Note: the PDK is modified. The flow below ran on IHP SG13G2 with a modified .lib file, in which the cells' delays, pin capacitances and power were randomly rescaled. The results are therefore not those of the original IHP SG13G2. The other PDK files (.lef, .gds, wire RC) are unchanged.

`config.mk`:
```
export PLATFORM = ihp-sg13g2
export DESIGN_NAME = agu_seq_ctrl_flat
export DESIGN_NICKNAME = d
export VERILOG_FILES = /design/src/rtl/agu_pkg.sv /design/src/rtl/agu_seq_ctrl_if.sv /design/src/rtl/agu_wrap_cnt.sv /design/src/rtl/agu_seq_ctrl.sv /design/src/flat_wrapper.sv
export SDC_FILE = /design/constraint.sdc
export NUM_CORES = 1
export LEC_CHECK = 0
export BUFFER_PORTS_ARGS = -buffer_cell sg13g2_buf_2
export CAP_MARGIN = 20
export CORE_AREA = 25 25 88 91
export CTS_CLUSTER_DIAMETER = 150
export DETAILED_ROUTE_END_ITERATION = 6
export DIE_AREA = 0 0 113 116
export GPL_TIMING_DRIVEN = 0
export LIB_FILES = /design/modified/sg13g2_stdcell_typ_1p20V_25C.lib
export PLACE_DENSITY = 0.68
export SKIP_LAST_GASP = 1
export SYNTH_ARGS = -nofsm -noshare
export SYNTH_HDL_FRONTEND = slang
export SYNTH_HIERARCHICAL = 1
export SYNTH_SLANG_ARGS = --single-unit
export TNS_END_PERCENT = 20
```
`constraint.sdc`:
```
create_clock -name clk -period 1.3 [get_ports clk]
set_input_delay 0.13 -clock clk [delete_from_list [all_inputs] [get_ports clk]]
set_output_delay 0.13 -clock clk [all_outputs]
set_load 0.005 [all_outputs]
```
`src/rtl/agu_pkg.sv`:
```
// Shared defaults, width helpers and state encoding for the AGU sequencer.
package agu_pkg;

  localparam int DEGREE_DEF = 16;
  localparam int K_DEF      = 4;

  // Width of the point index: counts 0 .. degree-1.
  function automatic int pt_width(input int degree);
    return $clog2(degree);
  endfunction

  // Width of the iteration index: counts 0 .. k (saturates at k).
  function automatic int it_width(input int k);
    return $clog2(k + 1);
  endfunction

  // Width of the accepted-address counter: counts 0 .. degree*k.
  function automatic int oc_width(input int degree, input int k);
    return $clog2(degree * k + 1);
  endfunction

  typedef enum logic [1:0] {
    ST_IDLE  = 2'd0,
    ST_RUN   = 2'd1,
    ST_DRAIN = 2'd2,
    ST_DONE  = 2'd3
  } agu_state_t;

endpackage

```
`src/rtl/agu_seq_ctrl_if.sv`:
```
// Control/status bundle between the AGU sequencer and its environment.
interface agu_seq_ctrl_if
  import agu_pkg::*;
#(
  parameter int DEGREE = DEGREE_DEF,
  parameter int K      = K_DEF
);

  logic                                start;
  logic                                abort;
  logic                                out_ready;
  logic                                bn_ma_out_en;
  logic                                agu_done_in;
  logic                                agu_enable;
  logic [pt_width(DEGREE)-1:0]         pt_idx;
  logic [it_width(K)-1:0]              it_idx;
  logic [oc_width(DEGREE, K)-1:0]      out_cnt;
  logic                                busy;
  logic                                done;
  logic                                err;

  modport slave (
    input  start, abort, out_ready, bn_ma_out_en, agu_done_in,
    output agu_enable, pt_idx, it_idx, out_cnt, busy, done, err
  );

  modport master (
    output start, abort, out_ready, bn_ma_out_en, agu_done_in,
    input  agu_enable, pt_idx, it_idx, out_cnt, busy, done, err
  );

endinterface

```
`src/rtl/agu_wrap_cnt.sv`:
```
// Up-counter with clear and enable; at MAX it either wraps to 0 or holds.
module agu_wrap_cnt #(
  parameter int               WIDTH = 4,
  parameter logic [WIDTH-1:0] MAX   = '1,
  parameter bit               SAT   = 1'b0
) (
  input  logic             clk,
  input  logic             rst,
  input  logic             clr,
  input  logic             en,
  output logic [WIDTH-1:0] cnt
);

  // count register: clear has priority over enable
  always_ff @(posedge clk or negedge rst) begin
    if (!rst) begin
      cnt <= '0;
    end else if (clr) begin
      cnt <= '0;
    end else if (en) begin
      if (cnt == MAX) cnt <= SAT ? MAX : '0;
      else            cnt <= cnt + WIDTH'(1);
    end
  end

endmodule

```
`src/rtl/agu_seq_ctrl.sv`:
```
// Sequencer that steps the AGU through K iterations of DEGREE points and
// counts the addresses it hands back.
//
//   state    | meaning
//   ---------+----------------------------------------------------------
//   ST_IDLE  | waiting for start; counters hold their last values
//   ST_RUN   | enabling the AGU whenever downstream is ready
//   ST_DRAIN | all addresses issued, collecting the remaining strobes
//   ST_DONE  | one-cycle completion pulse, then back to idle
module agu_seq_ctrl
  import agu_pkg::*;
#(
  parameter int DEGREE = DEGREE_DEF,
  parameter int K      = K_DEF
) (
  input logic           clk,
  input logic           rst,
  agu_seq_ctrl_if.slave bus
);

  localparam int PT_W = pt_width(DEGREE);
  localparam int IT_W = it_width(K);
  localparam int OC_W = oc_width(DEGREE, K);
  localparam logic [OC_W-1:0] TOTAL = OC_W'(DEGREE * K);

  agu_state_t      state_q, state_d;
  logic            en;
  logic            cnt_clr;
  logic            oc_inc;
  logic            pt_wrap;
  logic            it_last;
  logic [PT_W-1:0] pt_idx;
  logic [IT_W-1:0] it_idx;
  logic [OC_W-1:0] out_cnt_q;
  logic [OC_W-1:0] oc_next;
  logic            err_q;

  assign pt_wrap = (pt_idx == PT_W'(DEGREE - 1));
  assign it_last = (it_idx == IT_W'(K - 1));
  // Strobes count only while a transform is live and not being aborted.
  assign oc_inc  = ((state_q == ST_RUN) || (state_q == ST_DRAIN)) &&
                   bus.bn_ma_out_en && !bus.abort;
  assign oc_next = out_cnt_q + OC_W'(oc_inc);

  // state register
  always_ff @(posedge clk or negedge rst) begin
    if (!rst) state_q <= ST_IDLE;
    else      state_q <= state_d;
  end

  // next-state logic and AGU enable; abort overrides everything
  always_comb begin
    state_d = state_q;
    en      = 1'b0;
    cnt_clr = 1'b0;
    case (state_q)
      ST_IDLE: begin
        if (bus.start && !bus.abort) begin
          state_d = ST_RUN;
          cnt_clr = 1'b1;
        end
      end
      ST_RUN: begin
        if (bus.abort) begin
          state_d = ST_IDLE;
        end else begin
          en = bus.out_ready;
          if (en && pt_wrap && it_last) state_d = ST_DRAIN;
        end
      end
      ST_DRAIN: begin
        if (bus.abort)                                  state_d = ST_IDLE;
        else if ((oc_next >= TOTAL) || bus.agu_done_in) state_d = ST_DONE;
      end
      ST_DONE: state_d = ST_IDLE;
      default: state_d = ST_IDLE;
    endcase
  end

  // accepted-address counter, cleared by an honoured start
  always_ff @(posedge clk or negedge rst) begin
    if (!rst)         out_cnt_q <= '0;
    else if (cnt_clr) out_cnt_q <= '0;
    else              out_cnt_q <= oc_next;
  end

  // sticky error: stray strobe while idle, or short count at completion
  always_ff @(posedge clk or negedge rst) begin
    if (!rst)                                     err_q <= 1'b0;
    else if (cnt_clr)                             err_q <= 1'b0;
    else if ((state_q == ST_IDLE) && bus.bn_ma_out_en)
                                                  err_q <= 1'b1;
    else if ((state_q == ST_DRAIN) && (state_d == ST_DONE) && (oc_next != TOTAL))
                                                  err_q <= 1'b1;
  end

  agu_wrap_cnt #(
    .WIDTH (PT_W),
    .MAX   (PT_W'(DEGREE - 1)),
    .SAT   (1'b0)
  ) u_pt_cnt (
    .clk (clk),
    .rst (rst),
    .clr (cnt_clr),
    .en  (en),
    .cnt (pt_idx)
  );

  agu_wrap_cnt #(
    .WIDTH (IT_W),
    .MAX   (IT_W'(K)),
    .SAT   (1'b1)
  ) u_it_cnt (
    .clk (clk),
    .rst (rst),
    .clr (cnt_clr),
    .en  (en && pt_wrap),
    .cnt (it_idx)
  );

  assign bus.agu_enable = en;
  assign bus.pt_idx     = pt_idx;
  assign bus.it_idx     = it_idx;
  assign bus.out_cnt    = out_cnt_q;
  assign bus.busy       = (state_q == ST_RUN) || (state_q == ST_DRAIN);
  assign bus.done       = (state_q == ST_DONE);
  assign bus.err        = err_q;

endmodule

```
`src/flat_wrapper.sv`:
```
// flat-port wrapper written by rule: the top's interface ports become plain ports
module agu_seq_ctrl_flat import agu_pkg::*;
#(
  parameter int DEGREE = DEGREE_DEF,
  parameter int K      = K_DEF
)
  (clk, rst, bus_start, bus_abort, bus_out_ready, bus_bn_ma_out_en, bus_agu_done_in, bus_agu_enable, bus_pt_idx, bus_it_idx, bus_out_cnt, bus_busy, bus_done, bus_err);
  agu_seq_ctrl_if #(.DEGREE(DEGREE), .K(K)) bus_i ();
  input logic clk;
  input logic rst;
  input wire logic [$bits(bus_i.start)-1:0] bus_start;
  input wire logic [$bits(bus_i.abort)-1:0] bus_abort;
  input wire logic [$bits(bus_i.out_ready)-1:0] bus_out_ready;
  input wire logic [$bits(bus_i.bn_ma_out_en)-1:0] bus_bn_ma_out_en;
  input wire logic [$bits(bus_i.agu_done_in)-1:0] bus_agu_done_in;
  output wire logic [$bits(bus_i.agu_enable)-1:0] bus_agu_enable;
  output wire logic [$bits(bus_i.pt_idx)-1:0] bus_pt_idx;
  output wire logic [$bits(bus_i.it_idx)-1:0] bus_it_idx;
  output wire logic [$bits(bus_i.out_cnt)-1:0] bus_out_cnt;
  output wire logic [$bits(bus_i.busy)-1:0] bus_busy;
  output wire logic [$bits(bus_i.done)-1:0] bus_done;
  output wire logic [$bits(bus_i.err)-1:0] bus_err;
  assign bus_i.start = bus_start;
  assign bus_i.abort = bus_abort;
  assign bus_i.out_ready = bus_out_ready;
  assign bus_i.bn_ma_out_en = bus_bn_ma_out_en;
  assign bus_i.agu_done_in = bus_agu_done_in;
  assign bus_agu_enable = bus_i.agu_enable;
  assign bus_pt_idx = bus_i.pt_idx;
  assign bus_it_idx = bus_i.it_idx;
  assign bus_out_cnt = bus_i.out_cnt;
  assign bus_busy = bus_i.busy;
  assign bus_done = bus_i.done;
  assign bus_err = bus_i.err;
  agu_seq_ctrl #(.DEGREE(DEGREE), .K(K)) u_core (.clk(clk), .rst(rst), .bus(bus_i));
endmodule
```
`ihp-sg13g2_excerpts/config.mk`:
```
# Some lines of ihp-sg13g2/config.mk
# A value set with ?= is a default, which the design's own settings replace.
export DONT_USE_CELLS += \
sg13g2_lgcp_1 \
sg13g2_sighold \
sg13g2_slgcp_1 \
sg13g2_dfrbp_2
export CORE_MARGIN ?= 17.5
export PLACE_DENSITY ?= 0.65
export MIN_ROUTING_LAYER    ?= Metal2
export MAX_ROUTING_LAYER    ?= Metal5
```
`ihp-sg13g2_excerpts/tech.lef`:
```
# Some lines of ihp-sg13g2/lef/sg13g2_tech.lef
LAYER Metal2
  TYPE ROUTING ;
  DIRECTION VERTICAL ;
  PITCH 0.48 ;
  WIDTH 0.20 ;
END Metal2
LAYER Metal3
  TYPE ROUTING ;
  DIRECTION HORIZONTAL ;
  PITCH 0.42 ;
  WIDTH 0.20 ;
END Metal3
LAYER Metal4
  TYPE ROUTING ;
  DIRECTION VERTICAL ;
  PITCH 0.48 ;
  WIDTH 0.20 ;
END Metal4
LAYER Metal5
  TYPE ROUTING ;
  DIRECTION HORIZONTAL ;
  PITCH 0.42 ;
  WIDTH 0.20 ;
END Metal5
# Some lines of ihp-sg13g2/lef/sg13g2_stdcell.lef
SITE CoreSite
  CLASS CORE ;
  SIZE 0.48 BY 3.78 ;
END CoreSite
```
`ihp-sg13g2_excerpts/setRC.tcl`:
```
# Some lines of ihp-sg13g2/setRC.tcl
# Resistance in kohm and capacitance in pF, per um of wire. Final timing uses extracted values instead.
set_layer_rc -layer Metal2 -resistance 2.53519E-03 -capacitance 1.69121E-04
set_layer_rc -layer Metal3 -resistance 1.54329E-03 -capacitance 1.82832E-04
set_layer_rc -layer Metal4 -resistance 6.31424E-04 -capacitance 1.66454E-04
set_layer_rc -layer Metal5 -resistance 6.84051E-04 -capacitance 8.57431E-05
set_wire_rc -signal -resistance 2.07259E-03 -capacitance 1.73072E-04
set_wire_rc -clock -resistance 2.48603E-03 -capacitance 1.44812E-04
```
`ihp-sg13g2_excerpts/modified/cells.lib`:
```
/* Modified .lib (not the original IHP SG13G2 values) */
/* An excerpt, not the whole library; the values are the modified ones that the flow read. Cells:
   for some kinds of gate, the type with the most total area after synthesis of the first run. It
   also covers part of the worst setup path after layout of the first run. Delay tables are given
   for some arcs of that path, cut to the rows and columns near its slews and loads. Of an arc's
   conditions, only those that set its delay on the path are kept. The other tables are samples, cut
   to their first index points. Other cells, attributes and tables are omitted. */
/* /design/modified/sg13g2_stdcell_typ_1p20V_25C.lib (modified) */
library (sg13g2_stdcell_typ_1p20V_25C) {
  delay_model : table_lookup;
  capacitive_load_unit (1,pf);
  leakage_power_unit : "1pW";
  time_unit : "1ns";
  voltage_unit : "1V";
  nom_voltage : 1.2;
  power_lut_template (POWER_7x7ds1) {
    variable_1 : input_transition_time;
    variable_2 : total_output_net_capacitance;
  }
  lu_table_template (TIMING_DELAY_7x7ds1) {
    variable_1 : input_net_transition;
    variable_2 : total_output_net_capacitance;
  }
  power_lut_template (passive_POWER_7x1ds1) {
    variable_1 : input_transition_time;
  }
  cell (sg13g2_a21oi_1) {
    area : 9.072;
    cell_leakage_power : 137.372;
    pin (Y) {
      direction : "output";
      function : "!((A1*A2)+B1)";
      timing () {
        related_pin : "A1";
        timing_sense : negative_unate;
        timing_type : combinational;
        cell_rise (TIMING_DELAY_7x7ds1) {
          index_1 ("0.0186, 0.0966, 0.174");
          index_2 ("0.001, 0.0234, 0.039");
          values ( \
            "0.0600451, 0.22874, 0.343982", \
            "0.0929892, 0.270287, 0.386072", \
            "0.111023, 0.305219, 0.422477" \
          );
        }
      }
    }
    pin (A1) {
      direction : "input";
      capacitance : 0.00334545;
    }
    pin (A2) {
      direction : "input";
      capacitance : 0.00338493;
    }
    pin (B1) {
      direction : "input";
      capacitance : 0.0031949;
    }
  }
  cell (sg13g2_and2_1) {
    area : 9.072;
    cell_leakage_power : 126.601;
    pin (X) {
      direction : "output";
      function : "(A*B)";
      timing () {
        related_pin : "A";
        timing_sense : positive_unate;
        timing_type : combinational;
        cell_rise (TIMING_DELAY_7x7ds1) {
          index_1 ("0.0186, 0.0966, 0.174");
          index_2 ("0.001, 0.0234");
          values ( \
            "0.0583418, 0.118872", \
            "0.0866687, 0.148056", \
            "0.105258, 0.167372" \
          );
        }
      }
    }
    pin (A) {
      direction : "input";
      capacitance : 0.00274596;
    }
    pin (B) {
      direction : "input";
      capacitance : 0.00273901;
    }
  }
  cell (sg13g2_buf_16) {
    area : 45.36;
    cell_leakage_power : 1953.4;
    pin (X) {
      direction : "output";
      function : "A";
      timing () {
        related_pin : "A";
        timing_sense : positive_unate;
        timing_type : combinational;
        cell_fall (TIMING_DELAY_7x7ds1) {
          index_1 ("0.0186, 0.0966, 0.174");
          index_2 ("0.001, 0.3744, 0.624");
          values ( \
            "0.0498671, 0.102352, 0.130596", \
            "0.079124, 0.132632, 0.160806", \
            "0.0985493, 0.15367, 0.181939" \
          );
        }
      }
    }
    pin (A) {
      direction : "input";
      capacitance : 0.0185844;
    }
  }
  cell (sg13g2_dfrbpq_1) {
    area : 48.9888;
    cell_leakage_power : 684.091;
    pin (Q) {
      direction : "output";
      function : "IQ";
    }
    pin (CLK) {
      direction : "input";
      capacitance : 0.00315744;
      internal_power () {
        rise_power (passive_POWER_7x1ds1) {
          index_1 ("0.0186, 0.0966");
          values ( \
            "0.00905838, 0.00874161" \
          );
        }
      }
    }
    pin (D) {
      direction : "input";
      capacitance : 0.00161837;
    }
    pin (RESET_B) {
      direction : "input";
      capacitance : 0.00579879;
    }
    ff (IQ,IQN) {
      clear : "RESET_B'";
      clocked_on : "CLK";
      next_state : "D";
    }
  }
  cell (sg13g2_dfrbpq_2) {
    area : 50.8032;
    pin (Q) {
      direction : "output";
      function : "IQ";
      timing () {
        related_pin : "CLK";
        timing_sense : non_unate;
        timing_type : rising_edge;
        cell_fall (TIMING_DELAY_7x7ds1) {
          index_1 ("0.0186, 0.0966, 0.174");
          index_2 ("0.001, 0.0468");
          values ( \
            "0.218503, 0.300211", \
            "0.267729, 0.349343", \
            "0.300891, 0.382499" \
          );
        }
      }
    }
    pin (CLK) {
      direction : "input";
      capacitance : 0.00316813;
    }
    pin (D) {
      direction : "input";
      capacitance : 0.00162254;
    }
    pin (RESET_B) {
      direction : "input";
      capacitance : 0.00584902;
    }
    ff (IQ,IQN) {
      clear : "RESET_B'";
      clocked_on : "CLK";
      next_state : "D";
    }
  }
  cell (sg13g2_inv_1) {
    area : 5.4432;
    cell_leakage_power : 60.4831;
    pin (Y) {
      direction : "output";
      function : "!(A)";
      timing () {
        related_pin : "A";
        timing_sense : negative_unate;
        timing_type : combinational;
        cell_rise (TIMING_DELAY_7x7ds1) {
          index_1 ("0.0186, 0.0966");
          index_2 ("0.001, 0.0234, 0.039");
          values ( \
            "0.0224155, 0.0925376, 0.139669", \
            "0.0434184, 0.138843, 0.187853" \
          );
        }
      }
    }
    pin (A) {
      direction : "input";
      capacitance : 0.00352696;
    }
  }
  cell (sg13g2_mux2_1) {
    area : 18.144;
    cell_leakage_power : 236.485;
    pin (X) {
      direction : "output";
      function : "(!S*A0)+(S*A1)";
      timing () {
        related_pin : "A0";
        timing_sense : positive_unate;
        timing_type : combinational;
        cell_rise (TIMING_DELAY_7x7ds1) {
          index_1 ("0.0186, 0.0966, 0.174");
          index_2 ("0.001, 0.0234, 0.039");
          values ( \
            "0.0575442, 0.108982, 0.141314", \
            "0.0834113, 0.135091, 0.167494", \
            "0.101014, 0.153344, 0.185851" \
          );
        }
      }
    }
    pin (A0) {
      direction : "input";
      capacitance : 0.00272494;
    }
    pin (A1) {
      direction : "input";
      capacitance : 0.00282692;
    }
    pin (S) {
      direction : "input";
      capacitance : 0.0049493;
    }
  }
  cell (sg13g2_nand3_1) {
    area : 9.072;
    pin (Y) {
      direction : "output";
      function : "!(A*B*C)";
      timing () {
        related_pin : "C";
        timing_sense : negative_unate;
        timing_type : combinational;
        cell_fall (TIMING_DELAY_7x7ds1) {
          index_1 ("0.0966, 0.174, 0.3294");
          index_2 ("0.001, 0.0234");
          values ( \
            "0.0903533, 0.243902", \
            "0.108879, 0.272699", \
            "0.134341, 0.322018" \
          );
        }
      }
    }
    pin (A) {
      direction : "input";
      capacitance : 0.00313895;
    }
    pin (B) {
      direction : "input";
      capacitance : 0.00328034;
    }
    pin (C) {
      direction : "input";
      capacitance : 0.0032473;
    }
  }
  cell (sg13g2_nand4_1) {
    area : 10.8864;
    cell_leakage_power : 79.6675;
    pin (Y) {
      direction : "output";
      function : "!(A*B*C*D)";
    }
    pin (A) {
      direction : "input";
      capacitance : 0.00312942;
    }
    pin (B) {
      direction : "input";
      capacitance : 0.00328127;
    }
    pin (C) {
      direction : "input";
      capacitance : 0.00330169;
    }
    pin (D) {
      direction : "input";
      capacitance : 0.00326928;
    }
  }
  cell (sg13g2_nor2_1) {
    area : 7.2576;
    cell_leakage_power : 84.582;
    pin (Y) {
      direction : "output";
      function : "!(A+B)";
      internal_power () {
        related_pin : "B";
        rise_power (POWER_7x7ds1) {
          index_1 ("0.0186, 0.0966");
          index_2 ("0.001, 0.0234, 0.039");
          values ( \
            "0.00193233, 0.00229375, 0.00229592", \
            "0.00186016, 0.00207464, 0.00210536" \
          );
        }
      }
    }
    pin (A) {
      direction : "input";
      capacitance : 0.00325353;
    }
    pin (B) {
      direction : "input";
      capacitance : 0.00312339;
    }
  }
  cell (sg13g2_nor4_2) {
    area : 21.7728;
    pin (Y) {
      direction : "output";
      function : "!(A+B+C+D)";
      timing () {
        related_pin : "C";
        timing_sense : negative_unate;
        timing_type : combinational;
        cell_rise (TIMING_DELAY_7x7ds1) {
          index_1 ("0.0186, 0.0966");
          index_2 ("0.001, 0.0468");
          values ( \
            "0.070447, 0.28221", \
            "0.0886771, 0.302324" \
          );
        }
      }
    }
    pin (A) {
      direction : "input";
      capacitance : 0.006162;
    }
    pin (B) {
      direction : "input";
      capacitance : 0.00611736;
    }
    pin (C) {
      direction : "input";
      capacitance : 0.0060691;
    }
    pin (D) {
      direction : "input";
      capacitance : 0.00592135;
    }
  }
  cell (sg13g2_or2_1) {
    area : 9.072;
    cell_leakage_power : 99.9586;
    pin (X) {
      direction : "output";
      function : "(A+B)";
      timing () {
        related_pin : "A";
        timing_sense : positive_unate;
        timing_type : combinational;
        cell_rise (TIMING_DELAY_7x7ds1) {
          index_1 ("0.0186, 0.0966");
          index_2 ("0.001, 0.0234");
          values ( \
            "0.0749677, 0.162714", \
            "0.124395, 0.212837" \
          );
        }
      }
    }
    pin (A) {
      direction : "input";
      capacitance : 0.00348094;
    }
    pin (B) {
      direction : "input";
      capacitance : 0.00323894;
    }
  }
  cell (sg13g2_xnor2_1) {
    area : 14.5152;
    cell_leakage_power : 181.133;
    pin (Y) {
      direction : "output";
      function : "!(A^B)";
      internal_power () {
        related_pin : "B";
        rise_power (POWER_7x7ds1) {
          index_1 ("0.0186, 0.0966");
          index_2 ("0.001, 0.0234, 0.039");
          values ( \
            "0.00787511, 0.00784238, 0.00766372", \
            "0.0075413, 0.00769737, 0.00765944" \
          );
        }
      }
    }
    pin (A) {
      direction : "input";
      capacitance : 0.00742076;
    }
    pin (B) {
      direction : "input";
      capacitance : 0.00671657;
    }
  }
  cell (sg13g2_xor2_1) {
    area : 14.5152;
    pin (X) {
      direction : "output";
      function : "(A^B)";
      timing () {
        related_pin : "B";
        timing_sense : positive_unate;
        timing_type : combinational;
        when : "!A";
        cell_fall (TIMING_DELAY_7x7ds1) {
          index_1 ("0.0966, 0.174");
          index_2 ("0.001, 0.0234");
          values ( \
            "0.118909, 0.185006", \
            "0.141439, 0.209199" \
          );
        }
      }
    }
    pin (A) {
      direction : "input";
      capacitance : 0.00758376;
    }
    pin (B) {
      direction : "input";
      capacitance : 0.00677901;
    }
  }
}
```
(results with the modified .lib)
The excerpt's cells in the synthesized netlist of the first run.
Cells by type: dfrbpq_1 (count 17, area of all instances 832.8 µm²); nor2_1 (count 18, area of all instances 130.6 µm²); xnor2_1 (count 7, area of all instances 101.6 µm²); xor2_1 (count 5, area of all instances 72.6 µm²); nand4_1 (count 6, area of all instances 65.3 µm²); buf_16 (count 1, area of all instances 45.4 µm²); nand3_1 (count 5, area of all instances 45.4 µm²); inv_1 (count 8, area of all instances 43.5 µm²); nor4_2 (count 2, area of all instances 43.5 µm²); a21oi_1 (count 3, area of all instances 27.2 µm²); and2_1 (count 2, area of all instances 18.1 µm²); mux2_1 (count 1, area of all instances 18.1 µm²); or2_1 (count 2, area of all instances 18.1 µm²); other types (10) (count 28, area of all instances 274.0 µm²); all cells (count 105, area of all instances 1736.4 µm²).

Cell delays on the worst setup path of the routed design of the first run. Loads are pin plus wire capacitance. Wire resistance can move a delay away from a plain table lookup.

Path type: register to register. Launch clock arrival: 0.1452 ns.

Arc by arc: dfrbpq_2 (arc CLK->Q, edge in and out rise->fall, wire delay to the input 0.0000 ns, input slew 0.0426 ns, fanout 1, load capacitance 0.0189 pF, arc delay 0.2655 ns, output arrival 0.4108 ns); buf_16 (arc A->X, edge in and out fall->fall, wire delay to the input 0.0001 ns, input slew 0.0545 ns, fanout 3, load capacitance 0.0125 pF, arc delay 0.0650 ns, output arrival 0.4759 ns); buf_2 (arc A->X, edge in and out fall->fall, wire delay to the input 0.0000 ns, input slew 0.0155 ns, fanout 8, load capacitance 0.0404 pF, arc delay 0.0883 ns, output arrival 0.5642 ns); nand2b_2 (arc A_N->Y, edge in and out fall->fall, wire delay to the input 0.0002 ns, input slew 0.0584 ns, fanout 2, load capacitance 0.0070 pF, arc delay 0.1280 ns, output arrival 0.6924 ns); buf_1 (arc A->X, edge in and out fall->fall, wire delay to the input 0.0001 ns, input slew 0.0677 ns, fanout 2, load capacitance 0.0133 pF, arc delay 0.0822 ns, output arrival 0.7747 ns); nor4_2 (arc C->Y, edge in and out fall->rise, wire delay to the input 0.0002 ns, input slew 0.0398 ns, fanout 4, load capacitance 0.0150 pF, arc delay 0.1404 ns, output arrival 0.9153 ns); nand3_1 (arc C->Y, edge in and out rise->fall, wire delay to the input 0.0000 ns, input slew 0.1392 ns, fanout 1, load capacitance 0.0080 pF, arc delay 0.1503 ns, output arrival 1.0656 ns); xor2_1 (arc B->X, edge in and out fall->fall, wire delay to the input 0.0001 ns, input slew 0.1132 ns, fanout 1, load capacitance 0.0045 pF, arc delay 0.1340 ns, output arrival 1.1997 ns); nor2_1 (arc B->Y, edge in and out fall->rise, wire delay to the input 0.0000 ns, input slew 0.0652 ns, fanout 1, load capacitance 0.0028 pF, arc delay 0.0465 ns, output arrival 1.2463 ns).

Arrival: 1.2463 ns. Required time: 1.2991 ns. Setup slack: 0.0528 ns.

(results with the modified .lib)
==> results of run 1 <==
## state kept, by name (all words and copies together) (netlist names)
signal / cells
u_core/bus.out_cnt: 7
u_core/state_q: 2
u_core/bus.err: 1
u_core/u_it_cnt/cnt: 3
u_core/u_pt_cnt/cnt: 4
## Yosys cell counts (all sizes together), types with 5 or more instances
library cell  instances
nor2                 18
dfrbpq               17
inv                   8
nand2                 7
xnor2                 7
nand4                 6
nor3                  6
nand2b                5
nand3                 5
nor4                  5
xor2                  5
## cell type report
type,count,area [sq um]
inverter,8,43.55
multi-input combinational,79,832.8
timing repair buffer,37,313.9
clock buffer,5,45.36
fill,232,1876
sequential,17,836.4
clock inverter,3,16.33
buffer,1,45.36
## worst register-to-register path, stage delays in order, from the launching register on
cell and delay [ps]:
dfrbpq_2 270, buf_16 70, buf_2 90, nand2b_2 130
buf_1 80, nor4_2 140, nand3_1 150, xor2_1 130
nor2_1 50
## worst max-delay path by stage
stage / startpoint / end / slack (ps)
after floorplan: u_core/state_q[0] / u_core/bus.err / 130
after global placement: u_core/state_q[0] / u_core/bus.err / -40
after detailed placement: u_core/state_q[1] / u_core/bus.err / -150
after CTS: u_core/state_q[1] / u_core/u_pt_cnt/cnt[3] / -100
after global routing: u_core/bus.out_cnt[0] / u_core/state_q[0] / -10
final: u_core/state_q[1] / u_core/u_it_cnt/cnt[2] / 50
## metrics by stage
| stage | worst slack [ps] | TNS [ps] | hold WS, ps | instances | power (mW) |
|---|---|---|---|---|---|
| 5_1_grt | -10.62 | -10.62 | 159.1 | 150 | 1.032 |
| 4_1_cts | -102.2 | -296.2 | 155.1 | 145 | 0.9822 |
| 3_3_place_gp | -36.61 | -36.61 | 314.6 | 129 | 0.7694 |
| 3_5_place_dp | -147.3 | -393.3 | 318.8 | 134 | 0.7738 |
| 2_1_floorplan | 132.7 | 0 | 200.4 | 105 | 0.7102 |
| 6_report | 52.79 | 0 | 166.4 | 150 | 0.9805 |
## routing by layer
metal | vias to the layer above | part of all wire | routed length, um
Metal1 | 461 | - | -
Metal4 | 0 | 0.023 | 75
Metal3 | 16 | 0.37 | 1212
Metal2 | 374 | 0.61 | 2031
Metal5 | - | 0 | 0
## cell usage in the layout, fill, tap and decap left out
| cell | synthesis | final |
|---|---|---|
| xor2_1 | 5 | 5 |
| buf_1 | 0 | 12 |
| and2_1 | 2 | 1 |
| dfrbpq_2 | 0 | 2 |
| and2_2 | 0 | 1 |
| nor4_1 | 3 | 2 |
| inv_1 | 8 | 11 |
| mux2_1 | 1 | 1 |
| nor4_2 | 2 | 3 |
| or2_2 | 1 | 1 |
| dfrbpq_1 | 17 | 15 |
| or2_1 | 2 | 2 |
| nand2b_2 | 0 | 1 |
| nand2_1 | 7 | 7 |
| nand4_1 | 6 | 6 |
| or3_1 | 1 | 1 |
| buf_16 | 1 | 1 |
| a21o_1 | 1 | 1 |
| nand3_1 | 5 | 5 |
| xnor2_1 | 7 | 7 |
| buf_2 | 0 | 30 |
| nand3b_1 | 2 | 2 |
| or4_1 | 1 | 1 |
| nor2_1 | 18 | 18 |
| a221oi_1 | 1 | 1 |
| nor3_1 | 6 | 6 |
| nand2b_1 | 5 | 4 |
| a21oi_1 | 3 | 3 |
## power by group
group	total [mW]	internal (mW)	switching, mW
Combinational	0.119	0.0554	0.0638
Clock	0.207	0.0746	0.132
Sequential	0.654	0.621	0.0336
## what timing repair did
| action | in CTS | in global routing |
|---|---|---|
| resized for setup | 0 | 6 |
| setup endpoints to repair | 6 | 13 |
| setup buffers | 3 | 5 |
| pin swaps | 1 | 5 |
| endpoints found under the hold margin | 0 | 0 |
| gates cloned | 0 | 0 |
## cells by family after synthesis
| logic type | count (synthesis) | share of synthesized area |
|---|---|---|
| simple gates | 61 | 0.3271 |
| flops | 17 | 0.4796 |
| xor+xnor | 12 | 0.1003 |
| buf+inv | 9 | 0.05120 |
| compound gates | 5 | 0.03135 |
| mux | 1 | 0.01045 |
==> flow_metrics.tcl, run 1 <==
set metrics [dict create \
    clock_sinks 17 \
    placementRows 17 \
    ff2ff_setup_slack_ps 50 \
    grt_pass1_wl_mm 5.068 \
    fin_nets 156 \
    synth_top_area_share 0.4796 \
    nWellTaps 0 \
    antenna_cells 0 \
    vias 851 \
    clockBufferDepth 2 \
    vdd_drop_max_mv 6.849 \
    insertion_delay_ps 150 \
    yosys.area.top_type "dfrbpq_1" \
    yosys_warnings 6 \
    ys_types 23 \
    drt-initial-drc-count 40 \
    syn_area_per_cell_sq_um 16.54 \
    fin_crit_sh 0.9594 \
    cpLargestDelayFamily "simple AND/OR/NAND/NOR gates" \
    crit_fanout 8 \
    final_max_slew_viol_count 0 \
    cts-root-buf "buf_2" \
    cts_buffers 5 \
    postCtsHoldBufs 0 \
    dpl-instance-area_sq_um 1990 \
    worst_ep_required_time_ps 1300 \
    drv_fanout 0 \
    fp.dieH_um 116 \
    path_clk_slew_ps 50 \
    ys_ff_latch 17 \
    drive_gt1_frac 0.2600 \
    antenna_found_initial 0 \
    ys.flop_type "dfrbpq_1" \
    use_metal4 0 \
    fin_worst_skew_ps 6.319 \
    setup.worst_path.end_class "register" \
    final_core_util 0.5321 \
    cellPowerDensity_nw_per_um2 459.5 \
    drt-pass1-iter-count 4 \
    crit_arrival_ps 1250 \
    grt_busiest_layer "Metal2" \
    io_pins 25 \
    r2r-end "u_core/u_it_cnt/cnt[2]" \
    gp_congestion 0.4857 \
    cts-htree-levels 2 \
    use_metal2 0.09951 \
    reg2reg_depth 8 \
    coreArea_sq_um 4010 \
    period_minus_slack_ps 1247 \
    synth_area_leaders "dfrbpq_1 (48%), nor2_1 (7.5%), xnor2_1 (5.9%)" \
    wl_per_cell_um 22.12 \
    chipWidth_um 113 \
    path_class "register to register" \
    power.leakage_nw 202.5 \
    crit_buf_inv 3 \
    grt_pass1_vias 803 \
    grt_use_metal3 0.04871 \
    finalHoldViolations 0 \
    syn2layout_area_growth_pct 22.88 \
    hpwl_mm 2.581 \
    drcViolationCount 0 \
    min_path_type "input pin to asynchronous set/reset pin" \
    cpPeakStageDelay_ps 270 \
    track_usage 0.03577 \
    cap_violations 0 \
    critPathSlowestCell "dfrbpq_2" \
    max_freq_ghz 0.8018 \
    crit_chain "buf_16 > buf_2 > nand2b_2 > buf_1 > nor4_2 > nand3_1 > xor2_1 > nor2_1" \
    gr-total-overflow 0 \
    synthesis.nets 112 \
    slew_headroom 0.9073 \
    syn_area_sq_um 1736 \
    wirelength_mm 3.318 \
    synth_cells 105 \
    cts_tree "done" \
    initial_utilization 0.4330 \
    r2r_start "u_core/state_q[1]" \
    grt_max_degree 9 \
    final_area_sq_um 2134 \
    port_buffers 24 \
    die_area_sq_um 13110 \
    cp.depth 8 \
    synth.yosys.seq_area_share 0.4796 \
    status "completed" \
    rsz0062_at_grt "yes" \
    via_per_inst 5.673 \
    setup_violations 0 \
    critPathLaunchType "register" \
    worstMarginPinSlew_ps 232.4 \
    drtAntennaViolNets 0 \
]
Power figures use the tool's default switching activity.
==> run 2, diff against run 1 <==
MAX_ROUTING_LAYER = Metal4   (was unset)
(results with the modified .lib)
==> run 2 against run 1 <==
Sequential share of layout area unchanged. Combinational power barely moved. Register-to-register slack is essentially flat. Highest routed layer unchanged. First-iteration DRC count shrank 53%. Sequential power about the same. Fmax down 0.12%. Wire length down 0.30%.
==> flow_metrics.tcl, run 2 (synthesis results as in run 1) <==
set metrics [dict create \
    crit_fanout 8 \
    ff2ff_setup_slack_ps 50 \
    cellPowerDensity_nw_per_um2 459.0 \
    setup_violations 0 \
    hpwl_mm 2.581 \
    cpPeakStageDelay_ps 270 \
    max_freq_ghz 0.8008 \
    hold_path_end "u_core/state_q[1]" \
    grt_pass1_vias 811 \
    clock_sinks 17 \
    place_ws_ps -147.3 \
    final_max_slew_viol_count 0 \
    chipWidth_um 113 \
    antenna_cells 0 \
    n_fill_cell 232 \
    drv_fanout 0 \
    drtAntennaViolNets 0 \
    grt_pass1_wl_mm 5.061 \
    final_core_util 0.5321 \
    gp_congestion 0.6000 \
    vdd_drop_max_mv 6.843 \
    metal4_length_um 56 \
    gr-total-overflow 0 \
    coreArea_sq_um 4010 \
    critPathLaunchType "register" \
    wirelength_mm 3.308 \
    io_pins 25 \
    fin_worst_skew_ps 4.549 \
    crit_arrival_ps 1250 \
    hold_start "bus_abort" \
    path_class "register to register" \
    cap_violations 0 \
    r2r_start "u_core/state_q[1]" \
    power.leakage_nw 202.5 \
    drive_gt1_frac 0.2600 \
    antenna_found_initial 0 \
    drcViolationCount 0 \
    rsz0062_at_grt "yes" \
    syn2layout_area_growth_pct 22.88 \
    via_per_inst 5.707 \
    worstMarginPinSlew_ps 233.6 \
    fp.dieH_um 116 \
    cts_buffers 5 \
    worstHoldPathCells 2 \
    status "completed" \
    cts-htree-levels 2 \
    wl_metal2_mm 2.041 \
    slew_headroom 0.9068 \
    mostFrequentLayoutCells "buf_2 (30), nor2_1 (18), dfrbpq_1 (15), buf_1 (12), inv_1 (11)" \
    track_usage 0.04935 \
    grt_max_degree 9 \
    reg2reg_depth 8 \
    mostFrequentLayoutCell "buf_2" \
    wl_metal3_mm 1.210 \
    finalHoldViolations 0 \
    placementRows 17 \
    min_path_type "input pin to register" \
    top_layer_used "Metal4" \
    initial_utilization 0.4330 \
    total_power_uw 979.4 \
    setup.worst_path.end_class "register" \
    fin_ws_ps 51.25 \
    port_buffers 24 \
    worst_ep_required_time_ps 1300 \
    drt-initial-drc-count 19 \
    nWellTaps 0 \
    critPathSlowestCell "dfrbpq_2" \
    wl_per_cell_um 22.05 \
    largest_reg_flops 7 \
    drt-pass1-iter-count 4 \
    path_clk_slew_ps 50 \
    fin_nets 156 \
    cts_tree "done" \
    hold_slack_ps 164.5 \
    period_minus_slack_ps 1249 \
    die_area_sq_um 13110 \
    clockBufferDepth 2 \
    tns_ps 0 \
    crit_chain "buf_16 > buf_2 > nand2b_2 > buf_1 > nor4_2 > nand3_1 > xor2_1 > nor2_1" \
    cts-root-buf "buf_2" \
    r2r-end "u_core/u_it_cnt/cnt[2]" \
    fin_crit_sh 0.9606 \
    vias 856 \
    insertion_delay_ps 150 \
]
[run 2: cell counts in the layout (fill, tap and decap cells not counted)]
No cell type changed its count.
[run 2: worst max path at each step]
stage / from / to / slack [ps] / cells past startpoint
6_report: u_core/state_q[1] / u_core/u_it_cnt/cnt[2] / 50 / 8
5_1_grt: u_core/bus.out_cnt[0] / u_core/state_q[0] / -10 / 4
4_1_cts: u_core/state_q[1] / u_core/u_pt_cnt/cnt[3] / -100 / 8
3_5_place_dp: u_core/state_q[1] / u_core/bus.err / -150 / 6
3_3_place_gp: u_core/state_q[0] / u_core/bus.err / -40 / 4
2_1_floorplan: u_core/state_q[0] / u_core/bus.err / 130 / 4
[run 2: power breakdown]
group | switching, mW | total (mW) | internal, mW
logic | 0.0642 | 0.120 | 0.0554
clock network | 0.131 | 0.205 | 0.0746
registers | 0.0337 | 0.654 | 0.621
total | 0.229 | 0.979 | 0.751
[run 2: per-stage QoR]
stage / instances / area, sq um
after global routing: 150 / 2134
final: 150 / 2134
after floorplan: 105 / 1736
after CTS: 145 / 2074
after global placement: 129 / 1954
after detailed placement: 134 / 1990
[run 2: area by class of cell]
class | instances | area (sq um) | share of cell area
clock inverter | 3 | 16.33 | 0.007653
timing repair buffer | 37 | 313.9 | 0.1471
inverter | 8 | 43.55 | 0.02041
multi-input combinational | 79 | 832.8 | 0.3903
clock buffer | 5 | 45.36 | 0.02126
sequential | 17 | 836.4 | 0.3920
buffer | 1 | 45.36 | 0.02126
[run 2: what timing repair did]
item / CTS / global route
pin swaps: 1 / 5
hold buffers: 0 / 0
setup endpoints to repair: 6 / 13
setup buffers: 3 / 5
gates resized for setup: 0 / 6
[run 2: layer usage]
metal	vias to the layer above	GRT usage
Metal5	-	-
Metal2	376	0.09951
Metal4	0	0
Metal1	462	-
Metal3	18	0.04871
[run 2: critical path, delay by kind of cell, from the launching register on]
kind,cells,cell delay (ps)
buffers and inverters,3,230
XOR/XNOR,1,140
AND/OR/NAND/NOR,4,470
flip-flops,1,270
==> run 3, diff against run 2 <==
clock period = 1.5 ns   (was 1.3 ns; I/O delays follow)
(results with the modified .lib)
==> run 3 against run 2 <==
First-iteration DRC count is 89% higher. Die area stayed put. Hold slack better by 15 ps. Sequential share of layout area is 0.92 points higher. Critical path type unchanged. Largest cell class unchanged. Highest routed layer unchanged.
==> flow_metrics.tcl, run 3 (synthesis results as in run 1) <==
set metrics [dict create \
    syn2layout_area_growth_pct 19.54 \
    final_area_sq_um 2076 \
    cts-root-buf "buf_2" \
    final_max_slew_viol_count 0 \
    setup.worst_path.end_class "register" \
    startpoint "u_core/state_q[1]" \
    wl_per_cell_um 22.44 \
    max_freq_ghz 0.7222 \
    grt_max_degree 9 \
    antenna_found_initial 0 \
    cap_violations 0 \
    fin_crit_sh 0.9231 \
    worst_ep_required_time_ps 1500 \
    via_per_inst 5.614 \
    rsz0062_at_grt "no" \
    grt_pass1_vias 799 \
    metal4_length_um 34 \
    cellPowerDensity_nw_per_um2 406.2 \
    antenna_cells 0 \
    path_class "register to register" \
    drt-pass1-iter-count 4 \
    dpl-instance-area_sq_um 1990 \
    drcViolationCount 0 \
    n_fill_cell 242 \
    drt-initial-drc-count 36 \
    mostFrequentLayoutCell "buf_2" \
    drtAntennaViolNets 0 \
    cts-htree-levels 2 \
    gp_congestion 0.6000 \
    nWellTaps 0 \
    postCtsHoldBufs 0 \
    slew_headroom 0.9016 \
    insertion_delay_ps 150 \
    io_pins 25 \
    crit_arrival_ps 1380 \
    track_usage 0.04935 \
    fp.dieH_um 116 \
    fin_worst_skew_ps 4.452 \
    wl_metal2_mm 2.021 \
    finalHoldViolations 0 \
    drive_gt1_frac 0.2345 \
    vias 814 \
    hold_start "bus_abort" \
    cts_tree "done" \
    cts_buffers 5 \
    chipWidth_um 113 \
    reg2reg_depth 8 \
    critPathLaunchType "register" \
    wirelength_mm 3.254 \
    setup_violations 0 \
    placementRows 17 \
    fin_nets 151 \
    worstMarginPinSlew_ps 246.6 \
    gr-total-overflow 0 \
    hpwl_mm 2.581 \
    ctsResizeCount 0 \
    status "completed" \
    die_area_sq_um 13110 \
    drv_fanout 0 \
    min_path_type "input pin to register" \
    total_power_uw 843.1 \
    wl_metal3_mm 1.198 \
    ff2ff_setup_slack_ps 120 \
    tns_ps 0 \
    crit_fanout 8 \
    path_clk_slew_ps 50 \
    coreArea_sq_um 4010 \
    critPathCapture "u_core/u_pt_cnt/cnt[3]" \
    clock_sinks 17 \
    initial_utilization 0.4330 \
    port_buffers 24 \
    largest_reg_flops 7 \
    vdd_drop_max_mv 3.913 \
    r2r-end "u_core/u_pt_cnt/cnt[3]" \
    r2r_start "u_core/state_q[1]" \
    clockBufferDepth 2 \
    period_minus_slack_ps 1385 \
    grt_pass1_wl_mm 5.047 \
    mostFrequentLayoutCells "buf_2 (30), nor2_1 (18), dfrbpq_1 (17), inv_1 (11)" \
    power.leakage_nw 205.3 \
]
[run 3: cell count changes in the layout (fill, tap and decap cells not counted)]
cell	change
and2_2	-1
dfrbpq_1	+2
nand2b_2	-1
nand2b_1	+1
nor4_2	-1
and2_1	+1
dfrbpq_2	-2
buf_1	-5
nor4_1	+1
[run 3: area by class of cell]
class / instances / area (sq um) / area share
buffer: 1 / 45.36 / 0.02185
clock inverter: 3 / 16.33 / 0.007867
inverter: 8 / 43.55 / 0.02098
timing repair buffer: 32 / 277.6 / 0.1337
clock buffer: 5 / 45.36 / 0.02185
multi-input combinational: 79 / 814.7 / 0.3925
sequential: 17 / 832.8 / 0.4012
[run 3: how the worst min path moves through the flow]
stage,slack (ps),endpoint,depth (start not counted)
2_1_floorplan,220,u_core/state_q[1],1
3_3_place_gp,330,u_core/state_q[1],2
3_5_place_dp,340,u_core/state_q[1],2
4_1_cts,180,u_core/state_q[1],2
5_1_grt,180,u_core/state_q[0],1
6_report,180,u_core/state_q[1],2
[run 3: timing repair]
action | 4_1_cts | 5_1_grt
hold endpoints to repair | 0 | 0
setup buffers | 0 | 3
setup endpoints to repair | 0 | 2
[run 3: metrics by stage]
step	worst slack [ps]	instances	utilization	hold WS, ps
2_1_floorplan	332.7	105	-	220.4
3_3_place_gp	163.4	129	0.4873	334.6
3_5_place_dp	52.66	134	0.4964	338.8
4_1_cts	30.76	142	0.5118	175.1
5_1_grt	2.820	145	0.5176	179.2
6_report	115.4	145	0.5176	179.9
[run 3: layer usage]
layer	share of wire	vias up	global-route usage
Metal1	-	448	-
Metal2	0.62	354	0.09916
Metal3	0.37	12	0.04899
Metal4	0.010	0	0
Metal5	0	-	-
[run 3: worst max-delay path, cell delays in order (launching register included)]
cell,delay (ps)
dfrbpq_1,270
buf_16,80
buf_1,110
nand2b_1,160
nor2_1,100
and2_1,150
nand4_1,180
xor2_1,140
nor2_1,50
[run 3: where the power goes]
| part | switching, mW | internal (mW) |
|---|---|---|
| Clock | 0.113 | 0.0647 |
| Combinational | 0.0537 | 0.0464 |
| Sequential | 0.0285 | 0.536 |
